`src/rtl/sliding_puzzle_pkg.sv`:
```
// Shared encodings for the sliding puzzle: move directions, controller states and
// the scramble LFSR constants.
package sliding_puzzle_pkg;

    typedef enum logic [1:0] {
        DIR_LEFT  = 2'b00,
        DIR_RIGHT = 2'b01,
        DIR_UP    = 2'b10,
        DIR_DOWN  = 2'b11
    } dir_e;

    typedef enum logic {
        ST_PLAY     = 1'b0,
        ST_SCRAMBLE = 1'b1
    } state_e;

    // Fibonacci taps 16,14,13,11 expressed as bit positions 15,13,12,10.
    localparam logic [15:0] LFSR_TAPS         = 16'hB400;
    localparam logic [15:0] LFSR_DEFAULT_SEED = 16'hACE1;

    // LEFT<->RIGHT and UP<->DOWN differ only in the low bit.
    function automatic logic [1:0] reverse_dir(input logic [1:0] dir);
        return {dir[1], ~dir[0]};
    endfunction

endpackage

```
`src/rtl/sliding_puzzle_lfsr.sv`:
```
// 16-bit Fibonacci LFSR shifting toward the MSB; drives scramble move selection.
// A zero seed would lock the register, so it is replaced by the default seed.
module sliding_puzzle_lfsr
    import sliding_puzzle_pkg::*;
(
    input  logic        clk,
    input  logic        reset,
    input  logic        load_i,
    input  logic        enable_i,
    input  logic [15:0] seed_i,
    output logic [15:0] state_o
);

    logic [15:0] state_q;
    logic        feedback;

    assign feedback = ^(state_q & LFSR_TAPS);
    assign state_o  = state_q;

    always_ff @(posedge clk) begin
        if (reset) begin
            state_q <= LFSR_DEFAULT_SEED;
        end else if (load_i) begin
            state_q <= (seed_i == 16'd0) ? LFSR_DEFAULT_SEED : seed_i;
        end else if (enable_i) begin
            state_q <= {state_q[14:0], feedback};
        end
    end

endmodule

```
`src/rtl/sliding_puzzle.sv`:
```
// DIM x DIM sliding tile puzzle: user moves of the blank, LFSR-driven scramble,
// solved detection and a combinational cell read port.
module sliding_puzzle
    import sliding_puzzle_pkg::*;
#(
    parameter  int DIM   = 3,
    parameter  int CNT_W = 16,
    localparam int NC    = DIM * DIM,
    localparam int IW    = $clog2(NC),
    localparam int TW    = $clog2(NC),
    localparam int RW    = $clog2(DIM)
) (
    input  logic             clk,
    input  logic             reset,
    input  logic             move_val,
    input  logic [1:0]       move_dir,
    output logic             move_rdy,
    input  logic             scr_start,
    input  logic [7:0]       scr_len,
    input  logic [15:0]      scr_seed,
    output logic             busy,
    output logic             move_done,
    output logic             move_err,
    output logic             solved,
    output logic [CNT_W-1:0] move_count,
    output logic [RW-1:0]    blank_row,
    output logic [RW-1:0]    blank_col,
    input  logic [IW-1:0]    rd_idx,
    output logic [TW-1:0]    rd_tile,
    output state_e           dbg_state
);

    localparam logic [RW-1:0] EDGE = RW'(DIM - 1);

    state_e           state_q, state_d;
    logic [TW-1:0]    board_q [NC];
    logic [TW-1:0]    board_d [NC];
    logic [RW-1:0]    br_q, br_d, bc_q, bc_d;
    logic [CNT_W-1:0] cnt_q, cnt_d;
    logic             done_q, done_d, err_q, err_d;
    logic [7:0]       rem_q, rem_d;
    logic [1:0]       prev_dir_q, prev_dir_d;
    logic             prev_vld_q, prev_vld_d;

    logic [15:0]      lfsr_state;
    logic             scr_take, user_req, scr_apply, scr_last, legal;
    logic [1:0]       cand_dir;
    logic [RW-1:0]    nb_row, nb_col;
    logic [IW-1:0]    blank_idx, nb_idx;

    function automatic logic [TW-1:0] home_tile(input int i);
        return (i == NC - 1) ? '0 : TW'(i + 1);
    endfunction

    sliding_puzzle_lfsr u_lfsr (
        .clk      (clk),
        .reset    (reset),
        .load_i   (scr_take),
        .enable_i (state_q == ST_SCRAMBLE),
        .seed_i   (scr_seed),
        .state_o  (lfsr_state)
    );

    // A scramble request outranks a same-cycle user move; a zero length is ignored.
    assign scr_take = (state_q == ST_PLAY) && scr_start && (scr_len != 8'd0);
    assign user_req = (state_q == ST_PLAY) && move_val && !scr_take;
    assign cand_dir = (state_q == ST_SCRAMBLE) ? lfsr_state[1:0] : move_dir;

    always_comb begin
        legal  = 1'b0;
        nb_row = br_q;
        nb_col = bc_q;
        case (cand_dir)
            DIR_LEFT: begin
                legal  = (bc_q != '0);
                nb_col = bc_q - 1'b1;
            end
            DIR_RIGHT: begin
                legal  = (bc_q != EDGE);
                nb_col = bc_q + 1'b1;
            end
            DIR_UP: begin
                legal  = (br_q != '0);
                nb_row = br_q - 1'b1;
            end
            default: begin
                legal  = (br_q != EDGE);
                nb_row = br_q + 1'b1;
            end
        endcase
    end

    assign blank_idx = IW'(br_q) * IW'(DIM) + IW'(bc_q);
    assign nb_idx    = IW'(nb_row) * IW'(DIM) + IW'(nb_col);

    // Scramble never undoes its own previous move, so every applied move makes progress.
    assign scr_apply = (state_q == ST_SCRAMBLE) && legal &&
                       !(prev_vld_q && (cand_dir == reverse_dir(prev_dir_q)));
    assign scr_last  = (state_q == ST_SCRAMBLE) &&
                       ((rem_q == 8'd0) || (scr_apply && (rem_q == 8'd1)));

    always_ff @(posedge clk) begin
        if (reset) begin
            state_q <= ST_PLAY;
        end else begin
            state_q <= state_d;
        end
    end

    always_comb begin
        state_d = state_q;
        case (state_q)
            ST_PLAY:     if (scr_take) state_d = ST_SCRAMBLE;
            ST_SCRAMBLE: if (scr_last) state_d = ST_PLAY;
            default:     state_d = ST_PLAY;
        endcase
    end

    always_comb begin
        move_rdy  = (state_q == ST_PLAY);
        busy      = (state_q == ST_SCRAMBLE);
        dbg_state = state_q;
    end

    always_comb begin
        for (int i = 0; i < NC; i++) begin
            board_d[i] = board_q[i];
        end
        br_d       = br_q;
        bc_d       = bc_q;
        cnt_d      = cnt_q;
        rem_d      = rem_q;
        prev_dir_d = prev_dir_q;
        prev_vld_d = prev_vld_q;
        done_d     = user_req && legal;
        err_d      = user_req && !legal;

        if ((user_req && legal) || scr_apply) begin
            board_d[blank_idx] = board_q[nb_idx];
            board_d[nb_idx]    = '0;
            br_d               = nb_row;
            bc_d               = nb_col;
        end
        if (user_req && legal && (cnt_q != '1)) begin
            cnt_d = cnt_q + 1'b1;
        end
        if (scr_take) begin
            rem_d      = scr_len;
            prev_vld_d = 1'b0;
        end
        if (scr_apply) begin
            rem_d      = rem_q - 8'd1;
            prev_dir_d = cand_dir;
            prev_vld_d = 1'b1;
        end
        if (scr_last) begin
            cnt_d = '0;
        end
    end

    always_ff @(posedge clk) begin
        if (reset) begin
            for (int i = 0; i < NC; i++) begin
                board_q[i] <= home_tile(i);
            end
            br_q       <= EDGE;
            bc_q       <= EDGE;
            cnt_q      <= '0;
            done_q     <= 1'b0;
            err_q      <= 1'b0;
            rem_q      <= 8'd0;
            prev_dir_q <= 2'b00;
            prev_vld_q <= 1'b0;
        end else begin
            for (int i = 0; i < NC; i++) begin
                board_q[i] <= board_d[i];
            end
            br_q       <= br_d;
            bc_q       <= bc_d;
            cnt_q      <= cnt_d;
            done_q     <= done_d;
            err_q      <= err_d;
            rem_q      <= rem_d;
            prev_dir_q <= prev_dir_d;
            prev_vld_q <= prev_vld_d;
        end
    end

    always_comb begin
        solved = 1'b1;
        for (int i = 0; i < NC; i++) begin
            if (board_q[i] != home_tile(i)) solved = 1'b0;
        end
    end

    always_comb begin
        rd_tile = '0;
        if (int'(rd_idx) < NC) rd_tile = board_q[rd_idx];
    end

    assign move_done  = done_q;
    assign move_err   = err_q;
    assign move_count = cnt_q;
    assign blank_row  = br_q;
    assign blank_col  = bc_q;

endmodule

```
`config.mk`:
```
export PLATFORM = ihp-sg13g2
export DESIGN_NAME = sliding_puzzle
export DESIGN_NICKNAME = d
export VERILOG_FILES = /design/src/rtl/sliding_puzzle_pkg.sv /design/src/rtl/sliding_puzzle_lfsr.sv /design/src/rtl/sliding_puzzle.sv
export SDC_FILE = /design/constraint.sdc
export NUM_CORES = 1
export LEC_CHECK = 0
export BUFFER_PORTS_ARGS = -buffer_cell sg13g2_buf_1
export CAP_MARGIN = 20
export CELL_PAD_IN_SITES_DETAIL_PLACEMENT = 1
export CELL_PAD_IN_SITES_GLOBAL_PLACEMENT = 1
export CORE_MARGIN = 25
export CORE_UTILIZATION = 51
export CTS_CLUSTER_DIAMETER = 120
export DETAILED_ROUTE_END_ITERATION = 8
export PLACE_DENSITY = 0.94
export SYNTH_ARGS = -nofsm -noshare
export SYNTH_HDL_FRONTEND = slang
export SYNTH_HIERARCHICAL = 1
export SYNTH_SLANG_ARGS = --single-unit
```
`constraint.sdc`:
```
create_clock -name clk -period 2.9 [get_ports clk]
set_input_delay 0.29 -clock clk [delete_from_list [all_inputs] [get_ports clk]]
set_output_delay 0.29 -clock clk [all_outputs]
set_load 0.02 [all_outputs]
```
`ihp-sg13g2_excerpts/config.mk`:
```
# Excerpt of ihp-sg13g2/config.mk
# A value set with ?= is a default, which the design's own settings replace.
export DONT_USE_CELLS += \
sg13g2_lgcp_1 \
sg13g2_sighold \
sg13g2_slgcp_1 \
sg13g2_dfrbp_2
export IO_PLACER_V ?= Metal2
export IO_PLACER_H ?= Metal3
export MIN_ROUTING_LAYER    ?= Metal2
export MAX_ROUTING_LAYER    ?= Metal5
```
`ihp-sg13g2_excerpts/tech.lef`:
```
# Excerpt of ihp-sg13g2/lef/sg13g2_tech.lef
LAYER Metal1
  TYPE ROUTING ;
  DIRECTION HORIZONTAL ;
  PITCH 0.42 ;
  WIDTH 0.16 ;
END Metal1
LAYER Metal2
  TYPE ROUTING ;
  DIRECTION VERTICAL ;
  PITCH 0.48 ;
  WIDTH 0.20 ;
END Metal2
LAYER Metal3
  TYPE ROUTING ;
  DIRECTION HORIZONTAL ;
  PITCH 0.42 ;
  WIDTH 0.20 ;
END Metal3
LAYER Metal4
  TYPE ROUTING ;
  DIRECTION VERTICAL ;
  PITCH 0.48 ;
  WIDTH 0.20 ;
END Metal4
LAYER Metal5
  TYPE ROUTING ;
  DIRECTION HORIZONTAL ;
  PITCH 0.42 ;
  WIDTH 0.20 ;
END Metal5
# Excerpt of ihp-sg13g2/lef/sg13g2_stdcell.lef
SITE CoreSite
  CLASS CORE ;
  SIZE 0.48 BY 3.78 ;
END CoreSite
```
`ihp-sg13g2_excerpts/setRC.tcl`:
```
# Excerpt of ihp-sg13g2/setRC.tcl
# Resistance in kohm and capacitance in pF, per um of wire. Final timing uses extracted values instead.
set_layer_rc -layer Metal2 -resistance 2.53519E-03 -capacitance 1.69121E-04
set_layer_rc -layer Metal3 -resistance 1.54329E-03 -capacitance 1.82832E-04
set_layer_rc -layer Metal4 -resistance 6.31424E-04 -capacitance 1.66454E-04
set_layer_rc -layer Metal5 -resistance 6.84051E-04 -capacitance 8.57431E-05
set_wire_rc -signal -resistance 2.07259E-03 -capacitance 1.73072E-04
set_wire_rc -clock -resistance 2.48603E-03 -capacitance 1.44812E-04
```
`ihp-sg13g2_excerpts/cells.lib`:
```
/* An excerpt, not the whole library; the values are those that the flow read. It holds, for a
   selection of cell families, the type with the most total area after synthesis (run 1). Some cells
   of the worst setup path after layout (run 1) are included. Some of that path's arcs have their
   delay table, with only the index points near the path's slews and loads. Where several tables fit
   an arc's edges, the slowest sets its delay; tables that set no delay on this path are left out.
   The other tables are samples, cut to their first index points. Everything else is left out. */
/* ihp-sg13g2/lib/sg13g2_stdcell_typ_1p20V_25C.lib */
library (sg13g2_stdcell_typ_1p20V_25C) {
  delay_model : table_lookup;
  capacitive_load_unit (1,pf);
  leakage_power_unit : "1pW";
  time_unit : "1ns";
  voltage_unit : "1V";
  input_threshold_pct_fall : 50;
  input_threshold_pct_rise : 50;
  nom_temperature : 25;
  nom_voltage : 1.2;
  output_threshold_pct_fall : 50;
  output_threshold_pct_rise : 50;
  slew_lower_threshold_pct_fall : 20;
  slew_lower_threshold_pct_rise : 20;
  slew_upper_threshold_pct_fall : 80;
  slew_upper_threshold_pct_rise : 80;
  operating_conditions (sg13g2_stdcell_typ_1p20V_25C) {
    process : 1;
    temperature : 25;
    voltage : 1.2;
  }
  lu_table_template (TIMING_DELAY_7x7ds1) {
    variable_1 : input_net_transition;
    variable_2 : total_output_net_capacitance;
  }
  power_lut_template (passive_POWER_7x1ds1) {
    variable_1 : input_transition_time;
  }
  cell (sg13g2_a21oi_1) {
    area : 9.072;
    cell_leakage_power : 114.477;
    pin (Y) {
      direction : "output";
      function : "!((A1*A2)+B1)";
      timing () {
        related_pin : "A2";
        timing_sense : negative_unate;
        timing_type : combinational;
        cell_rise (TIMING_DELAY_7x7ds1) {
          index_1 ("0.174, 0.3294, 0.6408");
          index_2 ("0.001, 0.0234");
          values ( \
            "0.100136, 0.247476", \
            "0.12236, 0.296557", \
            "0.149599, 0.375366" \
          );
        }
      }
    }
    pin (A1) {
      direction : "input";
      capacitance : 0.00301392;
    }
    pin (A2) {
      direction : "input";
      capacitance : 0.00304949;
    }
    pin (B1) {
      direction : "input";
      capacitance : 0.00287829;
    }
  }
  cell (sg13g2_and2_1) {
    area : 9.072;
    pin (X) {
      direction : "output";
      function : "(A*B)";
      timing () {
        related_pin : "B";
        timing_sense : positive_unate;
        timing_type : combinational;
        cell_fall (TIMING_DELAY_7x7ds1) {
          index_1 ("0.0186, 0.0966, 0.174");
          index_2 ("0.001, 0.0234");
          values ( \
            "0.0614448, 0.117965", \
            "0.0973659, 0.155017", \
            "0.120862, 0.179861" \
          );
        }
      }
    }
    pin (A) {
      direction : "input";
      capacitance : 0.00254256;
    }
    pin (B) {
      direction : "input";
      capacitance : 0.00253612;
    }
  }
  cell (sg13g2_dfrbpq_1) {
    area : 48.9888;
    cell_leakage_power : 510.516;
    pin (Q) {
      direction : "output";
      function : "IQ";
    }
    pin (CLK) {
      direction : "input";
      capacitance : 0.00276968;
      internal_power () {
        rise_power (passive_POWER_7x1ds1) {
          index_1 ("0.0186, 0.0966");
          values ( \
            "0.0110468, 0.0106605" \
          );
        }
      }
    }
    pin (D) {
      direction : "input";
      capacitance : 0.00141962;
    }
    pin (RESET_B) {
      direction : "input";
      capacitance : 0.00508666;
    }
    ff (IQ,IQN) {
      clear : "RESET_B'";
      clocked_on : "CLK";
      next_state : "D";
    }
  }
  cell (sg13g2_mux2_1) {
    area : 18.144;
    pin (X) {
      direction : "output";
      function : "(!S*A0)+(S*A1)";
      timing () {
        related_pin : "S";
        timing_sense : negative_unate;
        timing_type : combinational;
        when : "(A0 * !A1)";
        cell_fall (TIMING_DELAY_7x7ds1) {
          index_1 ("0.0966, 0.174, 0.3294");
          index_2 ("0.0234, 0.039, 0.0648");
          values ( \
            "0.237997, 0.274246, 0.332492", \
            "0.259153, 0.295551, 0.353757", \
            "0.289763, 0.326061, 0.384371" \
          );
        }
      }
    }
    pin (A0) {
      direction : "input";
      capacitance : 0.00278055;
    }
    pin (A1) {
      direction : "input";
      capacitance : 0.00288461;
    }
    pin (S) {
      direction : "input";
      capacitance : 0.00505031;
    }
  }
  cell (sg13g2_nor2_1) {
    area : 7.2576;
    pin (Y) {
      direction : "output";
      function : "!(A+B)";
      timing () {
        related_pin : "B";
        timing_sense : negative_unate;
        timing_type : combinational;
        cell_rise (TIMING_DELAY_7x7ds1) {
          index_1 ("0.0186, 0.0966");
          index_2 ("0.0234, 0.039, 0.0648");
          values ( \
            "0.167884, 0.257977, 0.406183", \
            "0.203188, 0.293381, 0.442158" \
          );
        }
      }
    }
    pin (A) {
      direction : "input";
      capacitance : 0.00304068;
    }
    pin (B) {
      direction : "input";
      capacitance : 0.00291906;
    }
  }
  cell (sg13g2_o21ai_1) {
    area : 9.072;
    cell_leakage_power : 126.64;
    pin (Y) {
      direction : "output";
      function : "!((A1+A2)*B1)";
    }
    pin (A1) {
      direction : "input";
      capacitance : 0.00337155;
    }
    pin (A2) {
      direction : "input";
      capacitance : 0.0033406;
    }
    pin (B1) {
      direction : "input";
      capacitance : 0.00320963;
    }
  }
}
```
After elaboration in Yosys (flattened, before gate mapping)

Memories as Yosys holds them, arrays and structs flattened.
Cells that the tools add are included.

Bits in registers: 50
Bits in latches: 0
RAM bits: 36
Memory bits (read-only): 0
Input port bits: 34
Output and inout port bits: 30
Logic and storage cells: 129
Memories: 1

Add/sub/neg operators: 8
$mul: 2
Divide/modulo/power cells: 0
Magnitude comparators: 5
Equal/unequal tests: 15
Shift-type cells: 0
Mux-type cells: 42
Bitwise operators: 15
Reductions and logical operators: 31

Memories:

| name    | depth | bits a word | rd ports | clocked after memory_dff | wr ports | RTL line             | source |
|---|---|---|---|---|---|---|---|
| board_q | 9     | 4           | 11       | 0                        | 9        | sliding_puzzle.sv:36 | `logic [TW-1:0] board_q [NC];` |

Operators with widths:

| kind                  | number |
|---|---|
| $mux 16               | 3 |
| $mux 4                | 12 |
| $and 36x36->36        | 1 |
| $bwmux 36             | 1 |
| $mux 36               | 1 |
| $not 36->36           | 1 |
| $demux 4 s4           | 2 |
| $add 16x1->16 const B | 1 |
| $logic_not 16->1      | 1 |
| $mux 1                | 16 |
| $mux 8                | 2 |
| $ne 16x16->1 const B  | 1 |
| $ne 4x3->1 const B    | 4 |
| $reduce_xor 16->1     | 1 |
| $logic_and 1x1->1     | 14 |
| $ge 5x5->1 const B    | 2 |
| $lt 5x1->1 const B    | 2 |
| $not 4->5             | 2 |
| $or 1x1->1            | 9 |
| $add 4x2->4           | 2 |
| $eq 8x1->1 const B    | 1 |
| $logic_not 8->1       | 1 |
| $mul 2x2->4 const B   | 2 |
| $ne 4x2->1 const B    | 2 |
| other kinds (22)      | 34 |

Logic depth before layout (Yosys ltp)

Gate-level depths: netlist (run 1).

Depth after elaboration: 15
Depth in mapped cells: 13
Depth with buffers taken out: 8

Hierarchy

The synthesis (run 1) kept the hierarchy.

Modules (own cells, without submodules):

| module              | times used | cells an instance | area each (sq um) | sequential area each (sq um) |
|---|---|---|---|---|
| sliding_puzzle      | 1          | 637               | 9178.6            | 3429.2 |
| sliding_puzzle_lfsr | 1          | 107               | 1763.6            | 783.8 |

Worst setup path after synthesis (run 1)

OpenSTA, ideal clock, no wires.

Kind: reg-to-reg
Start: register state_q, in the netlist busy
End: register cnt_q[10], in the netlist move_count[10]
Setup time: 0.120 ns
Arrival time: 1.670 ns
Required time: 2.780 ns
Slack: 1.110 ns
Cell stages (with the launch flop): 13
Path buffers: 4
Period minus slack after synthesis: 1.790 ns
Cells stage by stage: dfrbpq_1 buf_8 mux2_1 buf_8 buf_16 xnor2_1 a22oi_1 buf_8 nand4_1 nor2_2 nand4_1 xor2_1 nor2_2

Longest elaborated chain between the ends: 9
Elaborated cells on any way between the ends: 22
Classes of those cells: eq/ne (3); mux (2); bitwise (1); reduce/logical (16)

RTL lines:

| item                                                        | RTL line                                   | source |
|---|---|---|
| start: declaration                                          | sliding_puzzle.sv:35                       | `state_e state_q, state_d;` |
| start signal: assignment                                    | sliding_puzzle.sv:106                      | `state_q <= state_d;` |
| $mux 2                                                      | sliding_puzzle.sv:67                       | `assign cand_dir = (state_q == ST_SCRAMBLE) ? lfsr_state[1:0] : move_dir;` |
| $eq 2x2->1 (tied with other cells)                          | sliding_puzzle.sv:73                       | `case (cand_dir)` |
| $pmux 1 s3 / $logic_and 1x1->1 (equally long branches)      | sliding_puzzle.sv:73, sliding_puzzle.sv:98 |  |
| $logic_and 1x1->1 / $logic_not 1->1 (equally long branches) | sliding_puzzle.sv:97, sliding_puzzle.sv:98 |  |
| $logic_and 1x1->1                                           | sliding_puzzle.sv:97                       | `assign scr_apply = (state_q == ST_SCRAMBLE) && legal &&` |
| $logic_and 1x1->1                                           | sliding_puzzle.sv:100                      | `((rem_q == 8'd0) \|\| (scr_apply && (rem_q == 8'd1)));` |
| $logic_or 1x1->1                                            | sliding_puzzle.sv:100                      |  |
| $logic_and 1x1->1                                           | sliding_puzzle.sv:99                       | `assign scr_last = (state_q == ST_SCRAMBLE) &&` |
| $reduce_or 2->1 (no line)                                   | n/a                                        |  |
| end signal: assignment                                      | sliding_puzzle.sv:180                      | `cnt_q <= cnt_d;` |
| end: declaration                                            | sliding_puzzle.sv:39                       | `logic [CNT_W-1:0] cnt_q, cnt_d;` |

Several ways; a longest one is shown, not always the timed one.
A chain may end at the register's enable or synchronous reset.

Use of the excerpt's cells after synthesis (run 1)

Instances and area:

| library cell                  | number | total area (sq um) |
|---|---|---|
| dfrbpq_1                      | 86     | 4213.0 |
| o21ai_1                       | 76     | 689.5 |
| a21oi_1                       | 73     | 662.3 |
| nor2_1                        | 59     | 428.2 |
| mux2_1                        | 20     | 362.9 |
| and2_1                        | 27     | 244.9 |
| types not in the excerpt (32) | 403    | 4341.3 |
| all cells                     | 744    | 10942.1 |

Cell delays on the worst setup path of the routed design (run 1)

Extracted parasitics: loads include the wires, and delays are computed at the effective capacitance, not at the whole load.

Kind: reg-to-reg
Clock arrival at the launching flip-flop: 0.2990 ns

Arcs:

| library cell | arc      | transitions  | input wire delay (ns) | input slew (ns) | output load (pF) | arc delay (ns) |
|---|---|---|---|---|---|---|
| dfrbpq_1     | CLK -> Q | rise -> rise | 0.0000                | 0.0303          | 0.0328           | 0.2533 |
| buf_1        | A -> X   | rise -> rise | 0.0001                | 0.1383          | 0.0353           | 0.1939 |
| mux2_1       | S -> X   | rise -> fall | 0.0004                | 0.1497          | 0.0328           | 0.2740 |
| buf_1        | A -> X   | fall -> fall | 0.0005                | 0.1183          | 0.0324           | 0.1682 |
| and2_1       | B -> X   | fall -> fall | 0.0003                | 0.1065          | 0.0135           | 0.1325 |
| a22oi_1      | B2 -> Y  | fall -> rise | 0.0001                | 0.0525          | 0.0453           | 0.3221 |
| o21ai_1      | B1 -> Y  | rise -> fall | 0.0007                | 0.4021          | 0.0279           | 0.2933 |
| buf_1        | A -> X   | fall -> fall | 0.0003                | 0.2350          | 0.0188           | 0.1633 |
| nor2_1       | B -> Y   | fall -> rise | 0.0002                | 0.0705          | 0.0239           | 0.1939 |
| a22oi_1      | A2 -> Y  | rise -> fall | 0.0003                | 0.2090          | 0.0167           | 0.1895 |
| a21oi_1      | A2 -> Y  | fall -> rise | 0.0001                | 0.1746          | 0.0059           | 0.1326 |
| o21ai_1      | B1 -> Y  | rise -> fall | 0.0001                | 0.0886          | 0.0050           | 0.0692 |

Arrival time: 2.6880 ns
Required time: 3.0704 ns
Slack: 0.3825 ns

==> key figures, run 1 <==
Min path
  • Worst hold-check path type: in -> reg
  • Worst hold path depth: 3
  • Hold path start: scr_len[4]
  • Worst Hold Path EP: rem_q[4]

Synth
  • Main combinational cell family by area after synthesis: simple AND/OR/NAND/NOR gates
  • Multiplexer area fraction after synthesis: 0.0680
  • Ys Warns: 11
  • Most numerous cell in the Yosys netlist: dfrbpq_1
  • Most area-hungry cell type in the Yosys netlist: dfrbpq_1
  • Synth cell types: 38
  • Top-area cell type share of the netlist area: 0.385
  • Post-synthesis compound-gate area fraction: 0.169
  • Syn Std Cell Area: 10,900 µm²
  • Synth Register Bits: 86
  • Most common library cells after synthesis: dfrbpq_1 (86), o21ai_1 (76), a21oi_1 (73), nor2_1 (59), nand2_1 (55)
  • Syn Area/Cell: 14.7 µm²
  • XOR/XNOR share of the synthesized area: 0.0398
  • Cell count after synthesis: 744
  • Area contributors post-synth: dfrbpq_1 (39%), o21ai_1 (6.3%), a21oi_1 (6.1%)
  • Post-synthesis simple-gate area fraction: 0.265
  • Register area share after synthesis: 0.385
  • Dominant synthesized flop cell: dfrbpq_1

Timing
  • Fmax: 0.397 GHz
  • Tmin final: 2.52 ns
  • Final Max Tran Viols: 0
  • Tcrit/Tclk final: 0.868
  • Worst-Margin Slew: 0.493 ns
  • Slew headroom: 0.804
  • Hold Vio Cnt, Final: 0
  • Clock Skews: 0.0117 ns
  • Slack of the critical path: 0.382 ns
  • RSZ-0062 raised after global routing: false
  • TNS Setup: 0 ns
  • Final setup fails: 0
  • Max-fanout violation count: 1

Critical path
  • Reg2reg start: busy
  • Crit-path max FO: 8
  • CP arrival: 2.69 ns
  • R2r endpoint: board_q[2][0]
  • CP startpoint kind: flip-flop
  • CP Capture Type: flip-flop
  • Setup slack, reg-to-reg: 0.38 ns
  • Crit path required time: 3.07 ns
  • Crit Path Class: reg -> reg
  • Worst r2r path cells: 11

Layout
  • Fillers: 1,489
  • Design Area, Final: 12,600 µm²
  • Flip-flop and latch area: 4210 µm²
  • NumNets Final: 939
  • Area occupied by multi-input gates: 5930 µm²
  • Layout cell share with drive strength beyond 1: 0.0318
  • Synth-to-layout area growth: 15.0%
  • Number of antenna diodes: 0

Placed design
  • Placed cell area: 11,800 µm²
  • Pre-CTS setup slack: 0.448 ns
  • Final GP Congestion: 0.539
  • DP HPWL: 21,800 µm
  • IO buf count: 63

Clocking
  • Postcts setup bufs: 0
  • CTS H-tree depth: 4
  • Num CTS Buffers: 17
  • Clock latency on the worst-skew pair: 0.31 ns
  • CTS max path bufs: 2
  • Post-CTS Hold Fix Bufs: 0
  • Clock sink total: 86
  • Clk root buf: buf_8
  • Post-CTS sizing: 0
  • CTS tree: done
  • Clock transition at the registers of the reported paths: 0.03 ns

Routing
  • DRC: 0
  • Routed wl Metal3: 11,000 µm
  • Vias: 6,249
  • WL Metal4: 2180 µm
  • 1st-iter DRT viols: 487
  • DRT Wirelength: 28,700 µm
  • Drt pass-1 iters: 5
  • DR top layer: Metal5
  • DRT Metal2 WL: 15,500 µm
  • Number of routed nets with antenna violations: 0
  • Wire per inst: 31.4 µm
  • Via-to-Cell Ratio: 6.84

Global routing
  • GRT Total Usage: 0.0996
  • GRT overflow: 0
  • Largest net degree at the start of global routing: 17
  • First-pass GRT wire length: 44,500 µm
  • Initial antenna violation count: 0
  • Number of global-route vias before repair: 6,213

Die
  • Initial core utilization: 0.522
  • Die ar.: 38,600 µm²
  • Io pins: 64
  • Die H: 196 µm
  • N_taps: 0
  • Core area: 21,000 µm²
  • Row count: 38
  • Die width: 196 µm

Run status
  • Failing checks: max-fanout violations
  • Outcome: complete, but fails checks

Pwr
  • Pwr/cell area: 291 nW/µm²
  • Pleak: 477 nW
  • Pwr Total: 0.00366 W
  • Peak VDD IR: 3.31 mV

Run
  • Max-Cap Viols: 0
==> where the power goes <==
part	internal [W]	switching (W)
Clock	0.000836	0.000401
Sequential	0.00166	0.0000480
Combinational	0.000259	0.000460
Total	0.00275	0.000908
==> logic make-up after synthesis <==
group,Yosys count
flip-flops,86
XOR/XNOR,30
buffers and inverters,88
other,2
AND/OR/NAND/NOR,320
AO/OA/AOI/OAI,188
multiplexers,30
==> flip-flops by register name, indices dropped and copies added (netlist names) <==
name	count
blank_col	2
blank_row	2
board_q	36
busy	1
move_count	16
move_done	1
move_err	1
prev_dir_q	2
prev_vld_q	1
rem_q	8
u_lfsr/state_o	16
==> stage by stage <==
step | cells | hold WS, ns | util
CTS | 913 | 0.193 | 0.601
global route | 913 | 0.215 | 0.601
global placement | 886 | 0.290 | 0.562
finish | 913 | 0.223 | 0.601
detailed placement | 886 | 0.295 | 0.562
floorplan | 828 | 0.274 | -
==> critical path, cell delays in order (launching register included) <==
cell and delay, ns:
dfrbpq_1 0.25, buf_1 0.19, mux2_1 0.27, buf_1 0.17, and2_1 0.13, a22oi_1 0.32
o21ai_1 0.29, buf_1 0.16, nor2_1 0.19, a22oi_1 0.19, a21oi_1 0.13, o21ai_1 0.07
==> per-layer routing <==
layer / up-vias / GRT usage
Metal1: 2947 / -
Metal2: 2997 / 0.279
Metal3: 298 / 0.132
Metal4: 7 / 0.00456
Metal5: - / 0
==> final cells by class <==
class                           instances  share of cell area
Clock buffer                           17              0.0595
Clock inverter                         10             0.00432
Inverter                               26              0.0114
Multi-Input combinational cell        568               0.471
Sequential cell                        86               0.335
Tie cell                               86              0.0496
Timing Repair Buffer                  120              0.0692
==> cell usage in the layout (no fill, tap or decap) <==
master and instances:
xnor2_1 16, or4_1 3, mux2_1 20, dfrbpq_1 86, mux4_1 10, a221oi_1 14, nor2_1 59, a21o_1 10
a21oi_2 1, buf_8 1, inv_1 35, nor3_1 17, nor2_2 4, nor2b_1 27, or2_1 6, nor3_2 1
buf_1 120, nand2b_1 27, o21ai_1 76, tiehi 86, nand3b_1 6, xor2_1 14, nand2_1 55, buf_16 16
a22oi_1 14, nor4_2 4, nand3_1 39, a21oi_1 73, and2_1 27, nand2_2 1, inv_2 1, and3_1 3
nor4_1 10, or3_1 4, and4_1 3, nand4_1 24
==> how the worst max path moves through the flow <==
stage | from | to | slack, ns | cells past startpoint
6_report | busy | board_q[2][0] | 0.38 | 11
5_1_grt | busy | board_q[2][0] | 0.19 | 11
4_1_cts | busy | board_q[2][0] | 0.42 | 11
3_5_place_dp | move_dir[0] | board_q[2][0] | 0.45 | 11
3_3_place_gp | move_dir[0] | board_q[8][1] | 0.66 | 10
2_1_floorplan | busy | move_count[10] | 1.11 | 12
No activity file was read; power rests on OpenSTA's default activity.
==> inputs of run 2 (changes only) <==
--- a/config.mk
+++ b/config.mk
@@ -13,8 +13,7 @@
 export CORE_UTILIZATION = 51
 export CTS_CLUSTER_DIAMETER = 120
 export DETAILED_ROUTE_END_ITERATION = 8
-export PLACE_DENSITY = 0.94
+export PLACE_DENSITY = 0.95
 export SYNTH_ARGS = -nofsm -noshare
 export SYNTH_HDL_FRONTEND = slang
-export SYNTH_HIERARCHICAL = 1
 export SYNTH_SLANG_ARGS = --single-unit
==> key figures, run 2 <==
Run status
  • Outcome: complete, but fails checks
  • Failing checks: max-fanout violations

Critical path
  • CP arrival: 2.64 ns
  • R2r endpoint: board_q[3][2]
  • Setup slack, reg-to-reg: 0.44 ns
  • CP startpoint kind: flip-flop
  • Crit Path Class: reg -> reg
  • Crit-path max FO: 8
  • Reg2reg start: busy
  • CP Capture Type: flip-flop
  • Worst r2r path cells: 10
  • Crit path required time: 3.07 ns

Timing
  • Worst-Margin Slew: 0.439 ns
  • Slack of the critical path: 0.436 ns
  • Fmax: 0.406 GHz
  • Hold Vio Cnt, Final: 0
  • Final setup fails: 0
  • Max-fanout violation count: 1
  • Final Max Tran Viols: 0
  • Tcrit/Tclk final: 0.850
  • Clock Skews: 0.00423 ns
  • Tmin final: 2.46 ns
  • TNS Setup: 0 ns
  • Slew headroom: 0.825
  • RSZ-0062 raised after global routing: false

Pwr
  • Pwr/cell area: 295 nW/µm²
  • Pleak: 438 nW
  • Peak VDD IR: 8.37 mV
  • Pwr Total: 0.00359 W

Synth
  • Dominant synthesized flop cell: dfrbpq_1
  • Area contributors post-synth: dfrbpq_1 (41%), o21ai_1 (6.2%), a21oi_1 (5.3%)
  • Top-area cell type share of the netlist area: 0.406
  • Ys Warns: 8
  • Most numerous cell in the Yosys netlist: dfrbpq_1
  • Most area-hungry cell type in the Yosys netlist: dfrbpq_1
  • Cell count after synthesis: 716
  • Syn Area/Cell: 14.5 µm²
  • Synth Register Bits: 86
  • Register area share after synthesis: 0.406
  • Most common library cells after synthesis: dfrbpq_1 (86), o21ai_1 (71), nand2_1 (69), nor2_1 (62), a21oi_1 (61)
  • Synth cell types: 36
  • Syn Std Cell Area: 10,400 µm²

Routing
  • DRT Metal2 WL: 15,100 µm
  • DRT Wirelength: 27,700 µm
  • 1st-iter DRT viols: 514
  • Vias: 5,928
  • Routed wl Metal3: 10,600 µm
  • DRC: 0
  • Drt pass-1 iters: 4
  • Via-to-Cell Ratio: 6.65
  • WL Metal4: 1950 µm
  • Number of routed nets with antenna violations: 0
  • Wire per inst: 31.1 µm

Global routing
  • Initial antenna violation count: 0
  • Largest net degree at the start of global routing: 17
  • GRT overflow: 0
  • Metal2 Use GR: 0.283
  • GRT Total Usage: 0.102
  • Number of global-route vias before repair: 5,978
  • Metal3 usage: 0.136
  • GRT Max-Usage Layer: Metal2
  • First-pass GRT wire length: 43,000 µm
  • Metal4 usage: 0.00837

Placed design
  • Pre-CTS setup slack: 0.478 ns
  • DP HPWL: 20,900 µm
  • IO buf count: 63
  • Final GP Congestion: 0.510
  • Placed cell area: 11,400 µm²

Die
  • Io pins: 64
  • Die H: 193 µm
  • Core area: 19,900 µm²
  • Initial core utilization: 0.523
  • Row count: 37
  • N_taps: 0
  • Die ar.: 37,100 µm²
  • Die width: 193 µm

Clocking
  • Num CTS Buffers: 17
  • Clock latency on the worst-skew pair: 0.30 ns
  • Clk root buf: buf_8
  • CTS max path bufs: 2
  • Post-CTS sizing: 0
  • Post-CTS Hold Fix Bufs: 0
  • Clock sink total: 86
  • Postcts setup bufs: 0
  • CTS H-tree depth: 4
  • Clock transition at the registers of the reported paths: 0.03 ns
  • CTS tree: done

Layout
  • Max reg flops: 36
  • Commonest non-fill, non-tap cell in the layout: buf_1
  • Number of antenna diodes: 0
  • Design Area, Final: 12,200 µm²
  • Top reg by flops: board_q
  • Synth-to-layout area growth: 17.3%
  • NumNets Final: 917
  • Layout cell share with drive strength beyond 1: 0.0281
  • Commonest cells after routing, fill and taps aside: buf_1 (122), dfrbpq_1 (86), tiehi (86), o21ai_1 (71), nand2_1 (69)

Run
  • Max-Cap Viols: 0

Min path
  • Worst hold path depth: 3
  • Worst Hold Path EP: u_lfsr.state_o[11]
  • Worst hold-check path type: in -> reg
  • Hold path start: scr_seed[11]
## run 2: cell count changes after synthesis, moves of 12 or more
cell	change
nand3_1	-20
buf_1	+17
a22oi_1	+16
buf_2	-15
nand2_1	+14
a21oi_1	-12
and2_1	-12
inv_1	+12
## run 2: worst max-delay path by stage
stage / startpoint / to / slack [ns] / cells after the start
3_5_place_dp: move_dir[0] / board_q[3][2] / 0.48 / 11
3_3_place_gp: move_dir[0] / board_q[3][2] / 0.61 / 11
2_1_floorplan: busy / board_q[1][0] / 1.05 / 12
6_report: busy / board_q[3][2] / 0.44 / 10
4_1_cts: busy / board_q[3][2] / 0.50 / 10
5_1_grt: busy / board_q[8][2] / 0.33 / 10
## run 2: stage by stage
stage	utilization	cells	hold WS [ns]
floorplan	-	801	0.273
global placement	0.573	864	0.278
detailed placement	0.573	864	0.292
CTS	0.613	891	0.205
global route	0.613	891	0.203
finish	0.613	891	0.226
## run 2: layout make-up
class	instances	area, µm²
Inverter	37	201
Multi-Input combinational cell	533	5460
Fill cell	1401	7680
Sequential cell	86	4210
Clock inverter	10	54.4
Tie cell	86	624
Clock buffer	17	749
Timing Repair Buffer	122	885
## run 2: report_power, final
| group | switching [W] | internal (W) |
|---|---|---|
| Combinational | 0.000439 | 0.000237 |
| Sequential | 0.0000389 | 0.00165 |
| Clock | 0.000395 | 0.000835 |
## run 2: cells by family (layout without fill, tap and decap cells)
logic type / Yosys count / in the layout / synth area share
DFF: 86 / 86 / 0.406
xor gates and xnor gates: 28 / 28 / 0.0391
and+or+nand+nor: 298 / 298 / 0.255
muxes: 23 / 23 / 0.0557
AOI/OAI and AO/OA: 184 / 184 / 0.176
other: 1 / 86 / 0.000699
buffers and inverters: 96 / 186 / 0.0680
## run 2: per-layer routing
layer,vias up,part of all wire
Metal3,258,0.38
Metal4,2,0.070
Metal2,2832,0.55
Metal5,-,0.00036
Metal1,2836,-
## run 2: critical path, stage by stage, from the launching register on
cell and delay, ns:
dfrbpq_1 0.24, mux2_1 0.30, xnor2_1 0.22, xnor2_1 0.25, buf_1 0.28, mux2_1 0.23, a22oi_1 0.13, nor2_1 0.11
nor3_2 0.24, buf_1 0.22, o21ai_1 0.10
==> inputs of run 3 (changes only) <==
--- a/config.mk
+++ b/config.mk
@@ -5,15 +5,16 @@
 export SDC_FILE = /design/constraint.sdc
 export NUM_CORES = 1
 export LEC_CHECK = 0
+export ABC_AREA = 1
 export BUFFER_PORTS_ARGS = -buffer_cell sg13g2_buf_1
 export CAP_MARGIN = 20
 export CELL_PAD_IN_SITES_DETAIL_PLACEMENT = 1
 export CELL_PAD_IN_SITES_GLOBAL_PLACEMENT = 1
 export CORE_MARGIN = 25
-export CORE_UTILIZATION = 51
+export CORE_UTILIZATION = 46
 export CTS_CLUSTER_DIAMETER = 120
 export DETAILED_ROUTE_END_ITERATION = 8
-export PLACE_DENSITY = 0.95
+export PLACE_DENSITY = 0.89
 export SYNTH_ARGS = -nofsm -noshare
 export SYNTH_HDL_FRONTEND = slang
 export SYNTH_SLANG_ARGS = --single-unit
==> constraint.sdc (replaced) <==
create_clock -name clk -period 2.6 [get_ports clk]
set_input_delay 0.26 -clock clk [delete_from_list [all_inputs] [get_ports clk]]
set_output_delay 0.26 -clock clk [all_outputs]
set_load 0.02 [all_outputs]
==> key figures, run 3 <==
Timing
  • Tmin final: 2.36 ns
  • Final Max Tran Viols: 0
  • Fin Hold WS: 0.158 ns
  • RSZ-0062 raised after global routing: false
  • TNS Setup: 0 ns
  • Max-fanout violation count: 1
  • Hold Vio Cnt, Final: 0
  • Slack of the critical path: 0.236 ns
  • Fmax: 0.423 GHz
  • Tcrit/Tclk final: 0.909
  • Slew headroom: 0.826
  • Worst-Margin Slew: 0.435 ns
  • Clock Skews: 0.00705 ns
  • Final setup fails: 0

Critical path
  • Buf/Inv on CP: 3
  • Slowest stage cell, crit path: dfrbpq_1
  • CP Cell Sequence: buf_1, nor2_1, nor2_2, nand2_1, nand3_1, nand2_1, nand2_1, nand3_1, nand2_1, nand2_2, nand2_1, a21oi_2, buf_1, a21oi_2, buf_1, nand3_1, nand2_1, a21oi_1
  • CP arrival: 2.53 ns
  • CP Capture Type: flip-flop
  • Setup slack, reg-to-reg: 0.24 ns
  • Crit-path max FO: 8
  • CP delay by family, top: simple AND/OR/NAND/NOR gates
  • Crit path required time: 2.77 ns
  • Worst r2r path cells: 18
  • Most used cell, CP: nand2_1
  • CP startpoint kind: flip-flop
  • R2r endpoint: board_q[1][3]
  • Reg2reg start: busy
  • Crit path largest cell delay: 0.24 ns
  • Crit Path Class: reg -> reg
  • Cell depth of the worst setup path: 18

Clocking
  • Num CTS Buffers: 17
  • Clk root buf: buf_8
  • Clock latency on the worst-skew pair: 0.30 ns
  • Clock sink total: 86
  • Clock transition at the registers of the reported paths: 0.03 ns
  • CTS H-tree depth: 4
  • Postcts setup bufs: 0
  • CTS tree: done
  • Post-CTS sizing: 0
  • Post-CTS Hold Fix Bufs: 0
  • CTS max path bufs: 2

Run status
  • Failing checks: max-fanout violations
  • Outcome: complete, but fails checks

Routing
  • Wire per inst: 26.7 µm
  • DRT Metal2 WL: 13,100 µm
  • WL Metal4: 1030 µm
  • Number of routed nets with antenna violations: 0
  • 1st-iter DRT viols: 371
  • Drt pass-1 iters: 4
  • Vias: 5,882
  • Via-to-Cell Ratio: 6.00
  • DRT Wirelength: 26,200 µm
  • DRC: 0
  • Routed wl Metal3: 11,900 µm

Die
  • N_taps: 0
  • Die ar.: 39,700 µm²
  • Initial core utilization: 0.468
  • Die width: 199 µm
  • Io pins: 64
  • Die H: 199 µm
  • Row count: 39
  • Core area: 21,900 µm²

Layout
  • Number of antenna diodes: 0
  • Synth-to-layout area growth: 18.2%
  • Max reg flops: 36
  • Post-Route Utilization: 0.553
  • Top reg by flops: board_q
  • NumNets Final: 1,006
  • Fillers: 1,682
  • Commonest non-fill, non-tap cell in the layout: nand2_1
  • Layout cell share with drive strength beyond 1: 0.0510
  • Commonest cells after routing, fill and taps aside: nand2_1 (146), a21oi_1 (134), buf_1 (108), inv_1 (92)

Pwr
  • Pleak: 547 nW
  • Pint: 0.00342 W
  • P_sw: 0.00171 W
  • Sw Ratio: 0.334
  • Clock share of power: 0.268
  • Peak VDD IR: 7.75 mV
  • Combinational power share: 0.315
  • Seq pwr share: 0.417
  • Pwr/cell area: 423 nW/µm²

Synth
  • Ys Warns: 8
  • Top-area cell type share of the netlist area: 0.411
  • Synth Register Bits: 86
  • Syn Area/Cell: 12.9 µm²
  • Syn Std Cell Area: 10,300 µm²
  • Dominant synthesized flop cell: dfrbpq_1
  • Most area-hungry cell type in the Yosys netlist: dfrbpq_1
  • Cell count after synthesis: 795
  • Most numerous cell in the Yosys netlist: nand2_1
  • Synth cell types: 31
  • Register area share after synthesis: 0.411
  • Most common library cells after synthesis: nand2_1 (146), a21oi_1 (134), dfrbpq_1 (86), inv_1 (82), nor2_1 (67)
  • Area contributors post-synth: dfrbpq_1 (41%), a21oi_1 (12%), nand2_1 (10%)

Min path
  • Worst hold-check path type: in -> reg
  • Worst hold path depth: 3
  • Worst Hold Path EP: move_err
  • Hold path start: move_val

Global routing
  • GRT Total Usage: 0.0909
  • GRT overflow: 0
  • First-pass GRT wire length: 41,300 µm
  • Initial antenna violation count: 0
  • Largest net degree at the start of global routing: 17
  • Number of global-route vias before repair: 6,195

Placed design
  • DP HPWL: 20,700 µm
  • Pre-CTS setup slack: 0.363 ns
  • Final GP Congestion: 0.560
  • IO buf count: 63

Run
  • Max-Cap Viols: 0
-- run 3: cell count changes in the layout (fill, tap and decap cells not counted), moves of 15 or more --
cell      delta
nand2_1     +77
inv_1       +45
o21ai_1     -25
nand2b_1    -15
nand3_1     +36
a21oi_1     +73
-- run 3: final cells by class --
cell class / count / area [µm²] / area share
multi-input combinational: 584 / 5190 / 0.428
sequential: 86 / 4210 / 0.348
timing repair buffer: 108 / 784 / 0.0647
clock buffer: 17 / 749 / 0.0618
tie: 86 / 624 / 0.0515
inverter: 89 / 504 / 0.0416
clock inverter: 10 / 54.4 / 0.00449
-- run 3: how the worst max path moves through the flow --
stage	to	slack [ns]	startpoint
4_1_cts	board_q[1][3]	0.30	busy
3_5_place_dp	board_q[1][3]	0.36	busy
5_1_grt	board_q[1][3]	0.02	busy
3_3_place_gp	board_q[1][3]	0.46	move_dir[1]
6_report	board_q[1][3]	0.24	busy
2_1_floorplan	board_q[4][0]	0.72	busy
-- run 3: worst reg2reg max path, stage delays in order (launching register included) --
cell and delay (ns):
dfrbpq_1 0.24, buf_1 0.19, nor2_1 0.08, nor2_2 0.08, nand2_1 0.06, nand3_1 0.05
nand2_1 0.08, nand2_1 0.06, nand3_1 0.22, nand2_1 0.13, nand2_2 0.13, nand2_1 0.07
a21oi_2 0.04, buf_1 0.20, a21oi_2 0.12, buf_1 0.18, nand3_1 0.12, nand2_1 0.09
a21oi_1 0.09
-- run 3: cell families (layout without fill, tap and decap cells) --
| kind of cell | after synthesis | after routing | synth area share |
|---|---|---|---|
| other cells | 1 | 86 | 0.000708 |
| xor+xnor | 13 | 13 | 0.0184 |
| buf+inv | 124 | 224 | 0.0821 |
| compound gates | 216 | 216 | 0.202 |
| flops | 86 | 86 | 0.411 |
| simple gates | 355 | 355 | 0.286 |
-- run 3: power by group through the flow --
stage	Sequential (W)	Combinational (W)	Clock, W
final	0.00214	0.00161	0.00137
after CTS	0.00214	0.00157	0.00140
after floorplan	0.00212	0.00116	0
after global placement	0.00215	0.00151	0
after detailed placement	0.00215	0.00154	0
after global routing	0.00216	0.00178	0.00145
-- run 3: through the flow --
| stage | area, µm² | instances | power (W) |
|---|---|---|---|
| after global routing | 12100 | 980 | 0.00538 |
| after floorplan | 10900 | 880 | 0.00328 |
| after detailed placement | 11300 | 953 | 0.00370 |
| after CTS | 12100 | 980 | 0.00511 |
| final | 12100 | 980 | 0.00513 |
| after global placement | 11300 | 953 | 0.00366 |
-- run 3: routing by layer --
layer   global-route usage  vias up  share of wire
Metal1                   -     3012              -
Metal2               0.221     2708           0.50
Metal3               0.147      154           0.46
Metal4             0.00337        8          0.039
Metal5                   0        -         0.0037
